## config.mk

```make
export PLATFORM = ihp-sg13g2
export DESIGN_NAME = fpu_result_fifo
export DESIGN_NICKNAME = d
export VERILOG_FILES = /design/src/rtl/fpu_pkg.sv /design/src/rtl/fpu_unit_encode.sv /design/src/rtl/fpu_result_fifo.sv
export SDC_FILE = /design/constraint.sdc
export NUM_CORES = 1
export LEC_CHECK = 0
export ABC_AREA = 1
export BUFFER_PORTS_ARGS = -buffer_cell sg13g2_buf_2
export CAP_MARGIN = 40
export CORE_ASPECT_RATIO = 0.9
export CORE_MARGIN = 17
export CORE_UTILIZATION = 35
export DETAILED_ROUTE_END_ITERATION = 12
export PLACE_DENSITY = 0.62
export SYNTH_ARGS = -nofsm -noshare
export SYNTH_HDL_FRONTEND = slang
export SYNTH_SLANG_ARGS = --single-unit
```

## constraint.sdc

```tcl
create_clock -name clk -period 1.62 [get_ports clk]
set_input_delay 0.162 -clock clk [delete_from_list [all_inputs] [get_ports clk]]
set_output_delay 0.162 -clock clk [all_outputs]
set_load 0.005 [all_outputs]
```

## src/rtl/fpu_pkg.sv

```systemverilog
`default_nettype none
// ============================================================================
// Module      : fpu_pkg
// Description : Shared types and constants for the FPU result capture path.
//               Unit index constants follow the bit order of the one-hot
//               unit-valid vector {sqrt,div,fma,mul,addsub,f2i,i2f,minmax,
//               cmp,sinj,fclass}, i.e. fclass is bit 0 and sqrt is bit 10.
// Ports       : none (package)
// Revision    : 1.0 - initial release
// ============================================================================
package fpu_pkg;

  localparam int FPU_UNIT_W = 11;
  localparam int EXC_W      = 5;

  localparam logic [3:0] UNIT_FCLASS = 4'd0;
  localparam logic [3:0] UNIT_SINJ   = 4'd1;
  localparam logic [3:0] UNIT_CMP    = 4'd2;
  localparam logic [3:0] UNIT_MINMAX = 4'd3;
  localparam logic [3:0] UNIT_I2F    = 4'd4;
  localparam logic [3:0] UNIT_F2I    = 4'd5;
  localparam logic [3:0] UNIT_ADDSUB = 4'd6;
  localparam logic [3:0] UNIT_MUL    = 4'd7;
  localparam logic [3:0] UNIT_FMA    = 4'd8;
  localparam logic [3:0] UNIT_DIV    = 4'd9;
  localparam logic [3:0] UNIT_SQRT   = 4'd10;
  localparam logic [3:0] UNIT_BAD    = 4'hF;

  // One captured result, 44 bits.
  typedef struct packed {
    logic [31:0]      data;
    logic [EXC_W-1:0] exc;
    logic [3:0]       unit;
    logic [1:0]       op;
    logic             illegal;
  } fpu_res_t;

endpackage : fpu_pkg
`default_nettype wire

```

## src/rtl/fpu_unit_encode.sv

```systemverilog
`default_nettype none
// ============================================================================
// Module      : fpu_unit_encode
// Description : Converts the 11-bit one-hot unit-valid vector into a 4-bit
//               unit index and flags vectors that are zero or multi-hot.
// Ports       : i_onehot    [10:0] one-hot unit-valid vector
//               o_code      [3:0]  index of the set bit (meaningful only
//                                  when o_malformed is 0)
//               o_malformed        1 when zero or more than one bit is set
// Revision    : 1.0 - initial release
// ============================================================================
module fpu_unit_encode
  import fpu_pkg::*;
(
  input  logic [FPU_UNIT_W-1:0] i_onehot,
  output logic [3:0]            o_code,
  output logic                  o_malformed
);

  logic [3:0] w_idx;
  logic [3:0] w_hits;

  // Scan all bits, remembering the last set index and how many were set.
  always_comb begin
    w_idx  = 4'd0;
    w_hits = 4'd0;
    for (int i = 0; i < FPU_UNIT_W; i++) begin
      if (i_onehot[i]) begin
        w_idx  = 4'(i);
        w_hits = w_hits + 4'd1;
      end
    end
  end

  assign o_malformed = (w_hits != 4'd1);
  assign o_code      = w_idx;

endmodule : fpu_unit_encode
`default_nettype wire

```

## src/rtl/fpu_result_fifo.sv

```systemverilog
`default_nettype none
// ============================================================================
// Module      : fpu_result_fifo
// Description : First-word-fall-through capture FIFO for completed FPU
//               results. Each result strobe is encoded into an fpu_res_t and
//               queued; a consumer drains the head with valid/ready. Results
//               arriving while full (with no same-cycle pop) are dropped and
//               counted.
// Ports       : clk, rst            clock, synchronous active-high reset
//               res_valid/res_*     result strobe and fields (push side)
//               clear               synchronous flush
//               out_valid/out_ready head handshake
//               out_*               head entry fields (0 when empty)
//               count, full         occupancy 0..DEPTH, full flag
//               overflow, drop_cnt  sticky drop flag, saturating drop count
// Revision    : 1.0 - initial release
// ============================================================================
module fpu_result_fifo
  import fpu_pkg::*;
#(
  parameter  int DEPTH = 8,
  localparam int CNT_W = $clog2(DEPTH) + 1
) (
  input  logic                  clk,
  input  logic                  rst,
  input  logic                  res_valid,
  input  logic [31:0]           res_data,
  input  logic [EXC_W-1:0]      res_exc,
  input  logic [FPU_UNIT_W-1:0] res_unit,
  input  logic [1:0]            res_op,
  input  logic                  res_illegal,
  input  logic                  clear,
  output logic                  out_valid,
  input  logic                  out_ready,
  output logic [31:0]           out_data,
  output logic [EXC_W-1:0]      out_exc,
  output logic [3:0]            out_unit,
  output logic [1:0]            out_op,
  output logic                  out_illegal,
  output logic [CNT_W-1:0]      count,
  output logic                  full,
  output logic                  overflow,
  output logic [7:0]            drop_cnt
);

  localparam int PTR_W = $clog2(DEPTH);

  localparam logic [PTR_W:0]   C_PTR_ONE  = (PTR_W+1)'(1);
  localparam logic [CNT_W-1:0] C_CNT_ONE  = CNT_W'(1);
  localparam logic [CNT_W-1:0] C_CNT_FULL = CNT_W'(DEPTH);

  // --------------------------------------------------------------------------
  // State
  // --------------------------------------------------------------------------
  // Pointers carry one wrap bit above the index; occupancy comes from count.
  logic [PTR_W:0]   wr_ptr_q, wr_ptr_d;
  logic [PTR_W:0]   rd_ptr_q, rd_ptr_d;
  logic [CNT_W-1:0] count_q,  count_d;
  logic             overflow_q, overflow_d;
  logic [7:0]       drop_cnt_q, drop_cnt_d;

  fpu_res_t         mem_q [DEPTH];

  // --------------------------------------------------------------------------
  // Push-side entry encode
  // --------------------------------------------------------------------------
  logic [3:0] w_code;
  logic       w_malformed;
  fpu_res_t   w_entry;

  fpu_unit_encode u_unit_encode (
    .i_onehot    (res_unit),
    .o_code      (w_code),
    .o_malformed (w_malformed)
  );

  // Illegal ops carry no meaningful payload, so data and flags are zeroed;
  // unit and op are kept so software can still see what was attempted.
  always_comb begin
    w_entry.data    = res_illegal ? 32'd0 : res_data;
    w_entry.exc     = res_illegal ? '0    : res_exc;
    w_entry.unit    = w_malformed ? UNIT_BAD : w_code;
    w_entry.op      = res_op;
    w_entry.illegal = res_illegal;
  end

  // --------------------------------------------------------------------------
  // Handshake decode
  // --------------------------------------------------------------------------
  logic w_empty;
  logic w_full;
  logic w_pop;
  logic w_push;
  logic w_drop;

  assign w_empty = (count_q == '0);
  assign w_full  = (count_q == C_CNT_FULL);
  assign w_pop   = !w_empty && out_ready;
  // A pop in the same edge frees the slot, so a full FIFO can still accept.
  assign w_push  = res_valid && (!w_full || w_pop);
  assign w_drop  = res_valid && w_full && !w_pop;

  // --------------------------------------------------------------------------
  // Next-state
  // --------------------------------------------------------------------------
  always_comb begin
    wr_ptr_d   = wr_ptr_q;
    rd_ptr_d   = rd_ptr_q;
    count_d    = count_q;
    overflow_d = overflow_q;
    drop_cnt_d = drop_cnt_q;

    if (clear) begin
      wr_ptr_d   = '0;
      rd_ptr_d   = '0;
      count_d    = '0;
      overflow_d = 1'b0;
      drop_cnt_d = 8'd0;
    end else begin
      if (w_push) begin
        wr_ptr_d = wr_ptr_q + C_PTR_ONE;
      end
      if (w_pop) begin
        rd_ptr_d = rd_ptr_q + C_PTR_ONE;
      end
      case ({w_push, w_pop})
        2'b10:   count_d = count_q + C_CNT_ONE;
        2'b01:   count_d = count_q - C_CNT_ONE;
        default: count_d = count_q;
      endcase
      if (w_drop) begin
        overflow_d = 1'b1;
        if (drop_cnt_q != 8'hFF) begin
          drop_cnt_d = drop_cnt_q + 8'd1;
        end
      end
    end
  end

  always_ff @(posedge clk) begin
    if (rst) begin
      wr_ptr_q   <= '0;
      rd_ptr_q   <= '0;
      count_q    <= '0;
      overflow_q <= 1'b0;
      drop_cnt_q <= 8'd0;
    end else begin
      wr_ptr_q   <= wr_ptr_d;
      rd_ptr_q   <= rd_ptr_d;
      count_q    <= count_d;
      overflow_q <= overflow_d;
      drop_cnt_q <= drop_cnt_d;
    end
  end

  // Storage has no reset; occupancy alone decides what is valid.
  always_ff @(posedge clk) begin
    if (!rst && !clear && w_push) begin
      mem_q[wr_ptr_q[PTR_W-1:0]] <= w_entry;
    end
  end

  // --------------------------------------------------------------------------
  // Outputs: head falls through from storage, forced to zero when empty
  // --------------------------------------------------------------------------
  fpu_res_t w_head;

  assign w_head = w_empty ? '0 : mem_q[rd_ptr_q[PTR_W-1:0]];

  assign out_valid   = !w_empty;
  assign out_data    = w_head.data;
  assign out_exc     = w_head.exc;
  assign out_unit    = w_head.unit;
  assign out_op      = w_head.op;
  assign out_illegal = w_head.illegal;
  assign count       = count_q;
  assign full        = w_full;
  assign overflow    = overflow_q;
  assign drop_cnt    = drop_cnt_q;

endmodule : fpu_result_fifo
`default_nettype wire

```

==> run summary, run 1 <==
Status: complete, no violations
Filler Cell Count: 5880
Final Setup Violations: 0
H-Tree Depth: 3
CORE AREA: 97200 um^2
Wire length on Metal4: 1790 um
Most common flop cell mapped by yosys: dfrbpq_1
Slowest cell on crit path: a221oi_1
Area of the multi-input gates: 12600 um^2
Max-slew headroom: 82.5%
CP Class: flip-flop to output port
Cts hold-fix bufs: 0
Antenna diode count: 0
Clk_skew: 0.00487 ns
Register area share after synthesis: 53.3%
Hold Path Stages: 3
Worst Slack Setup Final: 0.0243 ns
IO Port Bufs: 114
Die H: 331 um
DP Cell Count: 2767
Final Cycle Share: 98.5%
Max-fanout violation count: 0
Synthesized cell area: 34400 um^2
TritonCTS Buffers: 56
Post-DP Area: 39000 um^2
CP arrival: 1.43 ns
Root buffer cell: buf_16
Power Total: 22.8 mW
Post-Place Worst Slack: 0.0768 ns
Worst-Margin Slew: 0.438 ns
Combinational power share: 7.9%
Critical Path RT: 1.46 ns
Period minus WS final: 1.60 ns
Unique masters post-synth: 27
Pwr/cell area: 532 nW/um^2
Post-DR vias/cell: 5.42
Initial Util: 35.4%
IR drop worst, VDD: 16.8 mV
Nets: 2891
Clk pin slew, worst setup/hold paths: 0.02 ns
Final Hold Viols: 0
Die span in x: 364 um
Clock share of power: 34.4%
Via count: 15400
Pleak: 3650 nW
Synthesized instance count: 2182
TritonCTS clock tree: done
GR Layer Usage Metal3: 11.7%
Number of global-route vias before repair: 15900
Flops & latches, synth: 374
Detailed Route WL: 67700 um
GRT overflow: 0
Register share of total power: 57.7%
Wire per inst: 23.9 um
Largest net degree at the start of global routing: 9
Largest cells by area after synthesis: dfrbpq_1, a21oi_1, nand2_1
Gr usage total: 7.23%
Switching part of the total power: 17.3%
WL Metal3: 29300 um
Antenna violations before repair: 0
Num rows: 78
Tap cells: 0
Layout Cells excl Fill: 2835
Reg2reg path depth: 14
Routed Antenna Nets: 0
Reg area: 18300 um^2
Mapped Avg Cell Area: 15.8 um^2
Final max-slew violation count: 0
MaxCap Viol Count: 0
HP Class: primary input to flip-flop
GPL Wtd Cong: 0.477
Delay-heaviest family, CP: buffers and inverters
RSZ-0062 raised after global routing: true
Most frequent cells after synthesis: dfrbpq_1, a21oi_1, inv_1, nand2_1, nor2_1
Metal2 usage: 17.7%
Worst Setup End Kind: output port
Global routing's busiest layer: Metal2
Type of origin of the critical path: flip-flop
Longest Clk Path Bufs: 3
Metal2 Routed Length: 36700 um
Drt pass-1 iters: 5
DR iter-0 viols: 713
Syn. warnings: 1
Area grow syn2layout: 24.8%
Finished Cell Area: 42900 um^2
Metal4 GRT Util: 0.0929%
DRC: 0
Full die area: 121000 um^2
First-pass GRT wire length: 106000 um
Crit path max fanout: 6
Detailed Place HPWL: 51700 um
Internal power: 18.9 mW
Fraction of layout cells with a size suffix above 1: 17.4%
Largest area contributor in the netlist: dfrbpq_1
Fmax: 627 MHz
# clock sinks: 374
Crit-path cells: buf_8, buf_16, buf_16, buf_4, a21oi_2, a22oi_1, a221oi_1, buf_2, buf_2
Worst-Skew Late Latency: 0.28 ns
Stages on the worst setup path: 9
Most frequent cell after synthesis: dfrbpq_1
Ports: 115
Yosys top cell area share: 53.3%
Switching power: 3.95 mW
CP Buf/Inv Count: 6
Crit-path max cell delay: 0.24 ns
-- sequential cells by signal (all words and copies together) (netlist names), named ones only --
name and cells:
drop_cnt 8, wr_ptr_q 3, overflow 1, rd_ptr_q 3
count 4, mem_q 352
-- metal layers --
| metal | up-vias | part of all wire (%) |
|---|---|---|
| Metal1 | 8300 | - |
| Metal2 | 6775 | 54 |
| Metal3 | 279 | 43 |
| Metal4 | 2 | 2.6 |
| Metal5 | - | 0.0015 |
-- logic make-up (layout without fill, tap and decap cells) --
group,Yosys count,count (layout),share of synthesized area (%)
compound gates,625,625,17.3
simple gates,611,611,14.3
buf+inv,484,764,10.6
flops,374,374,53.3
mux,81,81,4.27
xor+xnor,6,6,0.253
other cells,1,374,0.0211
-- per-stage QoR --
stage | hold WS (ns) | utilization (%) | setup TNS, ns
after floorplan | 0.261 | - | 0
after global placement | 0.275 | 40.1 | 0
after detailed placement | 0.282 | 40.1 | 0
after CTS | 0.00694 | 43.3 | -0.130
after global routing | 0.0247 | 44.1 | -0.804
final | 0.0599 | 44.1 | 0
-- final cells by class --
cell class	count	area share [%]
Clock buffer	57	6.03
Clock inverter	1	0.0169
Inverter	287	3.80
Multi-Input combinational cell	1323	29.4
Sequential cell	374	42.7
Tie cell	374	6.33
Timing Repair Buffer	419	11.8
-- layout by cell type, fill, tap and decap left out, types with 2 or more instances in the layout --
master / n
nor2_1: 214
a21oi_1: 338
a221oi_1: 37
tiehi: 374
mux2_1: 81
nor2b_1: 43
nand2_2: 83
nor3_1: 15
dfrbpq_1: 369
dfrbpq_2: 5
buf_1: 130
inv_1: 271
buf_2: 190
a21oi_2: 28
buf_4: 29
xnor2_1: 5
buf_8: 56
nand3_1: 15
nor2b_2: 2
inv_2: 13
nor2_2: 10
nand2_1: 219
buf_16: 71
nand2b_1: 8
o21ai_1: 178
a22oi_1: 44
inv_4: 3
-- what timing repair did --
action                     in CTS  in global routing
gates resized for setup        76                127
setup endpoints to repair      44                161
setup buffers                   5                  6
hold endpoints to repair        0                  0
cloned                          0                  0
pin swaps                      24                 57
-- power groups by stage --
stage / Sequential, mW / Clock [mW] / Combinational (mW)
2_1_floorplan: 13.2 / 0 / 1.14
3_3_place_gp: 13.2 / 0 / 1.69
3_5_place_dp: 13.2 / 0 / 1.73
4_1_cts: 13.2 / 7.96 / 1.78
5_1_grt: 13.2 / 8.29 / 2.06
6_report: 13.2 / 7.85 / 1.81
-- worst paths after layout --
path | from | to | slack [ns]
min reg2reg | mem_q[1][21] | mem_q[1][21] | 0.29
max reg2reg | count[0] | mem_q[5][21] | 0.15
min | res_op[1] | mem_q[3][2] | 0.06
max | flip-flop | out_data[19] | 0.02
-- tightest hold or removal path, delay by kind of cell --
kind | cells | cell delay [ns]
simple gates | 1 | 0.04
buf+inv | 1 | 0.06
compound gates | 1 | 0.04
No activity file was read; power rests on OpenSTA's default activity.
==> run 2, diff against run 1 <==
--- a/config.mk
+++ b/config.mk
@@ -10,9 +10,9 @@
 export CAP_MARGIN = 40
 export CORE_ASPECT_RATIO = 0.9
 export CORE_MARGIN = 17
-export CORE_UTILIZATION = 35
+export CORE_UTILIZATION = 45
 export DETAILED_ROUTE_END_ITERATION = 12
-export PLACE_DENSITY = 0.62
+export PLACE_DENSITY = 0.74
 export SYNTH_ARGS = -nofsm -noshare
 export SYNTH_HDL_FRONTEND = slang
 export SYNTH_SLANG_ARGS = --single-unit
==> run summary, run 2 (synthesized netlist as in run 1, its figures left out) <==
Status: complete, no violations
Die H: 296 um (-11%)
CP arrival: 1.70 ns (+0.27 ns)
Gr usage total: 8.86% (+1.6 points)
Largest net degree at the start of global routing: 9 (unchanged)
Die span in x: 325 um (-11%)
Root buffer cell: buf_16
Ports: 115 (unchanged)
CORE AREA: 74800 um^2 (-23%)
IO Port Bufs: 114 (unchanged)
Num rows: 68 (-13%)
Antenna violations before repair: 0 (unchanged)
Post-DP Area: 38500 um^2 (-1.2%)
Via count: 15500 (+1.1%)
Antenna diode count: 0 (unchanged)
Final max-slew violation count: 0 (unchanged)
Nets: 2874 (-0.59%)
Post-DR vias/cell: 5.51 (+1.7%)
Cts hold-fix bufs: 0 (unchanged)
Most frequent cells in the layout: tiehi, dfrbpq_1, a21oi_1
Wire per inst: 23.9 um (-0.16%)
Reg2reg start: count[1]
TritonCTS clock tree: done
Tap cells: 0 (unchanged)
Crit path max fanout: 8 (+2)
MaxCap Viol Count: 0 (unchanged)
Finished Cell Area: 42100 um^2 (-2.0%)
GRT overflow: 0 (unchanged)
IR drop worst, VDD: 12.3 mV (-27%)
Post-layout util: 56.2% (+12 points)
Area grow syn2layout: 22.3%
Reg2reg path depth: 14 (unchanged)
Final Hold Viols: 0 (unchanged)
Commonest non-fill, non-tap cell in the layout: tiehi
Full die area: 96400 um^2 (-20%)
RSZ-0062 raised after global routing: true
Initial Util: 46.0% (+11 points)
CP Class: flip-flop to flip-flop
GPL Wtd Cong: 0.494 (+3.6%)
Routed Antenna Nets: 0 (unchanged)
Crit path capture: mem_q[3][26]
Power Total: 22.7 mW (-0.35%)
TritonCTS Buffers: 56 (unchanged)
Drt pass-1 iters: 5 (unchanged)
H-Tree Depth: 3 (unchanged)
Fmax: 643 MHz (+2.6%)
DR iter-0 viols: 930 (+30%)
Worst-Margin Slew: 0.413 ns (-0.0254 ns)
Max-fanout violation count: 0 (unchanged)
Worst Setup End Kind: flip-flop
Clk_skew: 0.00549 ns (+0.000625 ns)
Final Setup Violations: 0 (unchanged)
First-pass GRT wire length: 104000 um (-1.7%)
HP Class: primary input to flip-flop
Pleak: 2310 nW (-37%)
Worst reg2reg endpoint: mem_q[3][26]
# clock sinks: 374 (unchanged)
DRC: 0 (unchanged)
DP Cell Count: 2747 (-0.72%)
Type of origin of the critical path: flip-flop
Detailed Route WL: 67200 um (-0.76%)
Max-slew headroom: 83.5% (+1.0 points)
Clk pin slew, worst setup/hold paths: 0.03 ns (about the same)
Max FFs per register: 352 (unchanged)
Worst-Skew Late Latency: 0.27 ns (about the same)
Hold path start: res_op[0]
Pwr/cell area: 541 nW/um^2 (+1.7%)
R2R Setup Slk: 0.07 ns (-0.08 ns)
Number of global-route vias before repair: 15600 (-2.2%)
Longest Clk Path Bufs: 3 (unchanged)
Hold WS: 0.0679 ns (+0.00799 ns)
Final Cycle Share: 96.0% (-2.5 points)
Setup crit start: count[1]
Detailed Place HPWL: 51100 um (-1.1%)
Layout Cells excl Fill: 2818 (-0.60%)
Fraction of layout cells with a size suffix above 1: 15.9% (-1.4 points)
Critical Path RT: 1.76 ns (+0.30 ns)
Period minus WS final: 1.55 ns (-0.0411 ns)
[run 2: changes by cell type in the layout (fill, tap and decap cells not counted), moves of 3 or more]
cell and delta:
a21oi_1 +16, buf_1 +9, buf_2 -3, a21oi_2 -16
buf_16 -8, buf_8 -23, buf_4 +8
[run 2: worst max-delay path: stages (launching register included)]
cell and delay (ns):
dfrbpq_1 0.22, inv_2 0.05, nand3_1 0.07, nor2_2 0.05, nand2_2 0.04, nand2_2 0.08
nor2_2 0.06, inv_1 0.08, nor3_2 0.14, buf_2 0.13, buf_4 0.14, buf_8 0.10
buf_2 0.13, nand2_1 0.07, o21ai_1 0.05
[run 2: stage by stage]
step / setup slack [ns] / setup TNS (ns)
2_1_floorplan: 0.248 / 0
3_3_place_gp: -0.117 / -1.53
3_5_place_dp: -0.178 / -4.03
4_1_cts: -0.00238 / -0.00410
5_1_grt: -0.0408 / -0.286
6_report: 0.0654 / 0
[run 2: worst min-delay path by stage]
stage,end,slack (ns),depth (start not counted)
2_1_floorplan,mem_q[3][1],0.26,2
3_3_place_gp,mem_q[5][23],0.28,2
3_5_place_dp,mem_q[2][0],0.28,2
4_1_cts,mem_q[3][1],0.03,3
5_1_grt,mem_q[3][1],0.05,3
6_report,mem_q[3][1],0.07,3
[run 2: power by group]
| group | switching (mW) | internal (mW) | total, mW |
|---|---|---|---|
| logic | 1.05 | 0.720 | 1.77 |
| clock network | 2.68 | 5.12 | 7.80 |
| registers | 0.174 | 13.0 | 13.2 |
[run 2: timing repair]
action / in CTS / in global routing
setup endpoints to repair: 88 / 244
resized for setup: 47 / 133
pin swaps: 4 / 33
setup buffers: 0 / 13
[run 2: area by class of cell]
type	instances	area, um^2
fill	4000	32700
tie	374	2710
sequential	374	18300
inverter	287	1610
timing repair buffer	402	4290
multi-input combinational	1323	12500
clock inverter	1	7.26
clock buffer	57	2590
[run 2: routing by layer]
metal | vias up | wire [um] | global-route usage (%)
Metal5 | - | 0 | 0
Metal2 | 6835 | 35700 | 22.2
Metal3 | 430 | 28700 | 13.9
Metal4 | 0 | 2830 | 0.202
Metal1 | 8261 | - | -
==> run 3, diff against run 2 <==
--- a/config.mk
+++ b/config.mk
@@ -10,9 +10,9 @@
 export CAP_MARGIN = 40
 export CORE_ASPECT_RATIO = 0.9
 export CORE_MARGIN = 17
-export CORE_UTILIZATION = 45
+export CORE_UTILIZATION = 61
 export DETAILED_ROUTE_END_ITERATION = 12
-export PLACE_DENSITY = 0.74
+export PLACE_DENSITY = 0.93
 export SYNTH_ARGS = -nofsm -noshare
 export SYNTH_HDL_FRONTEND = slang
 export SYNTH_SLANG_ARGS = --single-unit
==> run summary, run 3 (synthesized netlist as in run 1, its figures left out) <==
Status: finished with violations
Failing checks: setup timing
Final Cycle Share: 108% (+12 points)
Max FFs per register: 352 (unchanged)
Finished Cell Area: 42900 um^2 (+1.9%)
Clock share of power: 33.1% (-1.2 points)
DR iter-0 viols: 2182 (+130%)
DP Cell Count: 2719 (-1.0%)
Pwr/cell area: 532 nW/um^2 (-1.6%)
Gr usage total: 13.6% (+4.8 points)
Die span in x: 284 um (-13%)
Antenna diode count: 0 (unchanged)
Fmax: 572 MHz (-11%)
MaxCap Viol Count: 0 (unchanged)
Worst-Margin Slew: 0.500 ns (+0.0873 ns)
Number of global-route vias before repair: 17000 (+9.4%)
Worst Slack Setup Final: -0.127 ns (-0.192 ns)
Largest net degree at the start of global routing: 9 (unchanged)
TritonCTS Buffers: 56 (unchanged)
Post-Place Worst Slack: -0.0218 ns (+0.156 ns)
Worst Setup End Kind: output port
IO Port Bufs: 114 (unchanged)
Initial Util: 61.8% (+16 points)
Period minus WS final: 1.75 ns (+0.192 ns)
IR drop worst, VDD: 7.88 mV (-36%)
Routed Antenna Nets: 0 (unchanged)
Worst-Skew Late Latency: 0.33 ns (+0.06 ns)
Switching power: 4.38 mW (+12%)
CORE AREA: 55700 um^2 (-26%)
# clock sinks: 374 (unchanged)
Tap cells: 0 (unchanged)
GPL Wtd Cong: 0.514 (+3.9%)
DRC: 0 (unchanged)
Crit path max fanout: 7 (-1)
Antenna violations before repair: 0 (unchanged)
WL Metal3: 34000 um (+19%)
Internal power: 18.4 mW (-2.1%)
Root buffer cell: buf_8
Die H: 259 um (-12%)
Combinational power share: 8.9% (+1.1 points)
HP Class: primary input to flip-flop
H-Tree Depth: 3 (unchanged)
Switching part of the total power: 19.2% (+2.0 points)
GRT overflow: 0 (unchanged)
Detailed Place HPWL: 51800 um (+1.3%)
Pleak: 1210 nW (-48%)
Metal2 Routed Length: 43500 um (+22%)
Final Setup Violations: 64 (+64)
Num rows: 59 (-13%)
CP Class: flip-flop to output port
Post-layout util: 77.0% (+21 points)
Type of origin of the critical path: flip-flop
Final max-slew violation count: 0 (unchanged)
Ports: 115 (unchanged)
Final Hold Viols: 0 (unchanged)
TritonCTS clock tree: done
Commonest non-fill, non-tap cell in the layout: tiehi
Max-slew headroom: 80.1% (-3.5 points)
RSZ-0062 raised after global routing: true
Critical Path RT: 1.46 ns (-0.30 ns)
Post-DR vias/cell: 6.76 (+23%)
Register share of total power: 57.9% (about the same)
First-pass GRT wire length: 121000 um (+16%)
Drt pass-1 iters: 5 (unchanged)
Longest Clk Path Bufs: 3 (unchanged)
Most frequent cells in the layout: tiehi, dfrbpq_1, a21oi_1
Via count: 19100 (+23%)
Full die area: 73700 um^2 (-24%)
Max-fanout violation count: 0 (unchanged)
CP arrival: 1.59 ns (-0.11 ns)
Layout Cells excl Fill: 2823 (+0.18%)
Clk pin slew, worst setup/hold paths: 0.03 ns (about the same)
Fraction of layout cells with a size suffix above 1: 18.4% (+2.5 points)
Wire length on Metal4: 13900 um (+390%)
Detailed Route WL: 91700 um (+36%)
Clk_skew: 0.0119 ns (+0.00646 ns)
Nets: 2879 (+0.17%)
Area grow syn2layout: 24.6%
Wire per inst: 32.5 um (+36%)
Post-DP Area: 38400 um^2 (-0.30%)
==> run 3: cell types whose count changed in the layout (fill, tap and decap cells not counted), moves of 7 or more <==
cell | previous run | this run
nand2_2 | 81 | 88
a21oi_1 | 354 | 326
buf_1 | 139 | 114
buf_8 | 33 | 63
a21oi_2 | 12 | 40
nand2_1 | 221 | 214
==> run 3: final cells by class <==
cell class | count | area, um^2
sequential | 374 | 18300
inverter | 287 | 1630
clock buffer | 57 | 2390
timing repair buffer | 407 | 5080
clock inverter | 1 | 7.26
tie | 374 | 2710
fill | 1889 | 12800
multi-input combinational | 1323 | 12700
==> run 3: metal layers <==
metal / vias to the layer above / part of all wire (%) / global-route usage (%)
Metal5: - / 0.29 / 0
Metal4: 68 / 15 / 2.09
Metal3: 1832 / 37 / 18.7
Metal2: 8898 / 47 / 35.5
Metal1: 8281 / - / -
==> run 3: critical path, cell delays in order (launching register included) <==
cell and delay, ns:
dfrbpq_2 0.22, buf_8 0.11, buf_8 0.10, buf_8 0.09
buf_8 0.08, o21ai_1 0.16, a21oi_1 0.14, a221oi_1 0.22
buf_2 0.13
==> run 3: what timing repair did <==
action / 4_1_cts / 5_1_grt
endpoints found under the setup margin: 111 / 254
pin swaps: 31 / 72
hold buffers: 1 / 1
endpoints found under the hold margin: 1 / 1
setup buffers: 9 / 35
resized for setup: 121 / 174
==> run 3: path summary, 6_finish.rpt <==
| check | from | to | slack [ns] | depth (start not counted) |
|---|---|---|---|---|
| worst max-delay path | flip-flop | out_exc[4] | -0.13 | 8 |
| worst min-delay path | res_valid | overflow | 0.17 | 5 |
| worst max register to register | count[1] | mem_q[2][9] | -0.05 | 16 |
| worst min register to register | mem_q[5][1] | mem_q[5][1] | 0.29 | 2 |
==> run 3: power groups by stage <==
| stage | Sequential, mW | Combinational (mW) | Clock (mW) |
|---|---|---|---|
| 4_1_cts | 13.2 | 1.79 | 7.39 |
| 6_report | 13.2 | 2.04 | 7.56 |
| 3_3_place_gp | 13.2 | 1.59 | 0 |
| 3_5_place_dp | 13.3 | 1.68 | 0 |
| 2_1_floorplan | 13.2 | 1.14 | 0 |
| 5_1_grt | 13.2 | 2.20 | 7.79 |
==> run 3: through the flow <==
| step | setup TNS (ns) | power [mW] | hold slack, ns |
|---|---|---|---|
| after floorplan | 0 | 14.3 | 0.261 |
| after global placement | 0 | 14.8 | 0.279 |
| after detailed placement | -0.255 | 14.9 | 0.283 |
| after CTS | -0.293 | 22.4 | 0.00216 |
| after global routing | -14.46 | 23.2 | 0.139 |
| final | -1.83 | 22.8 | 0.167 |
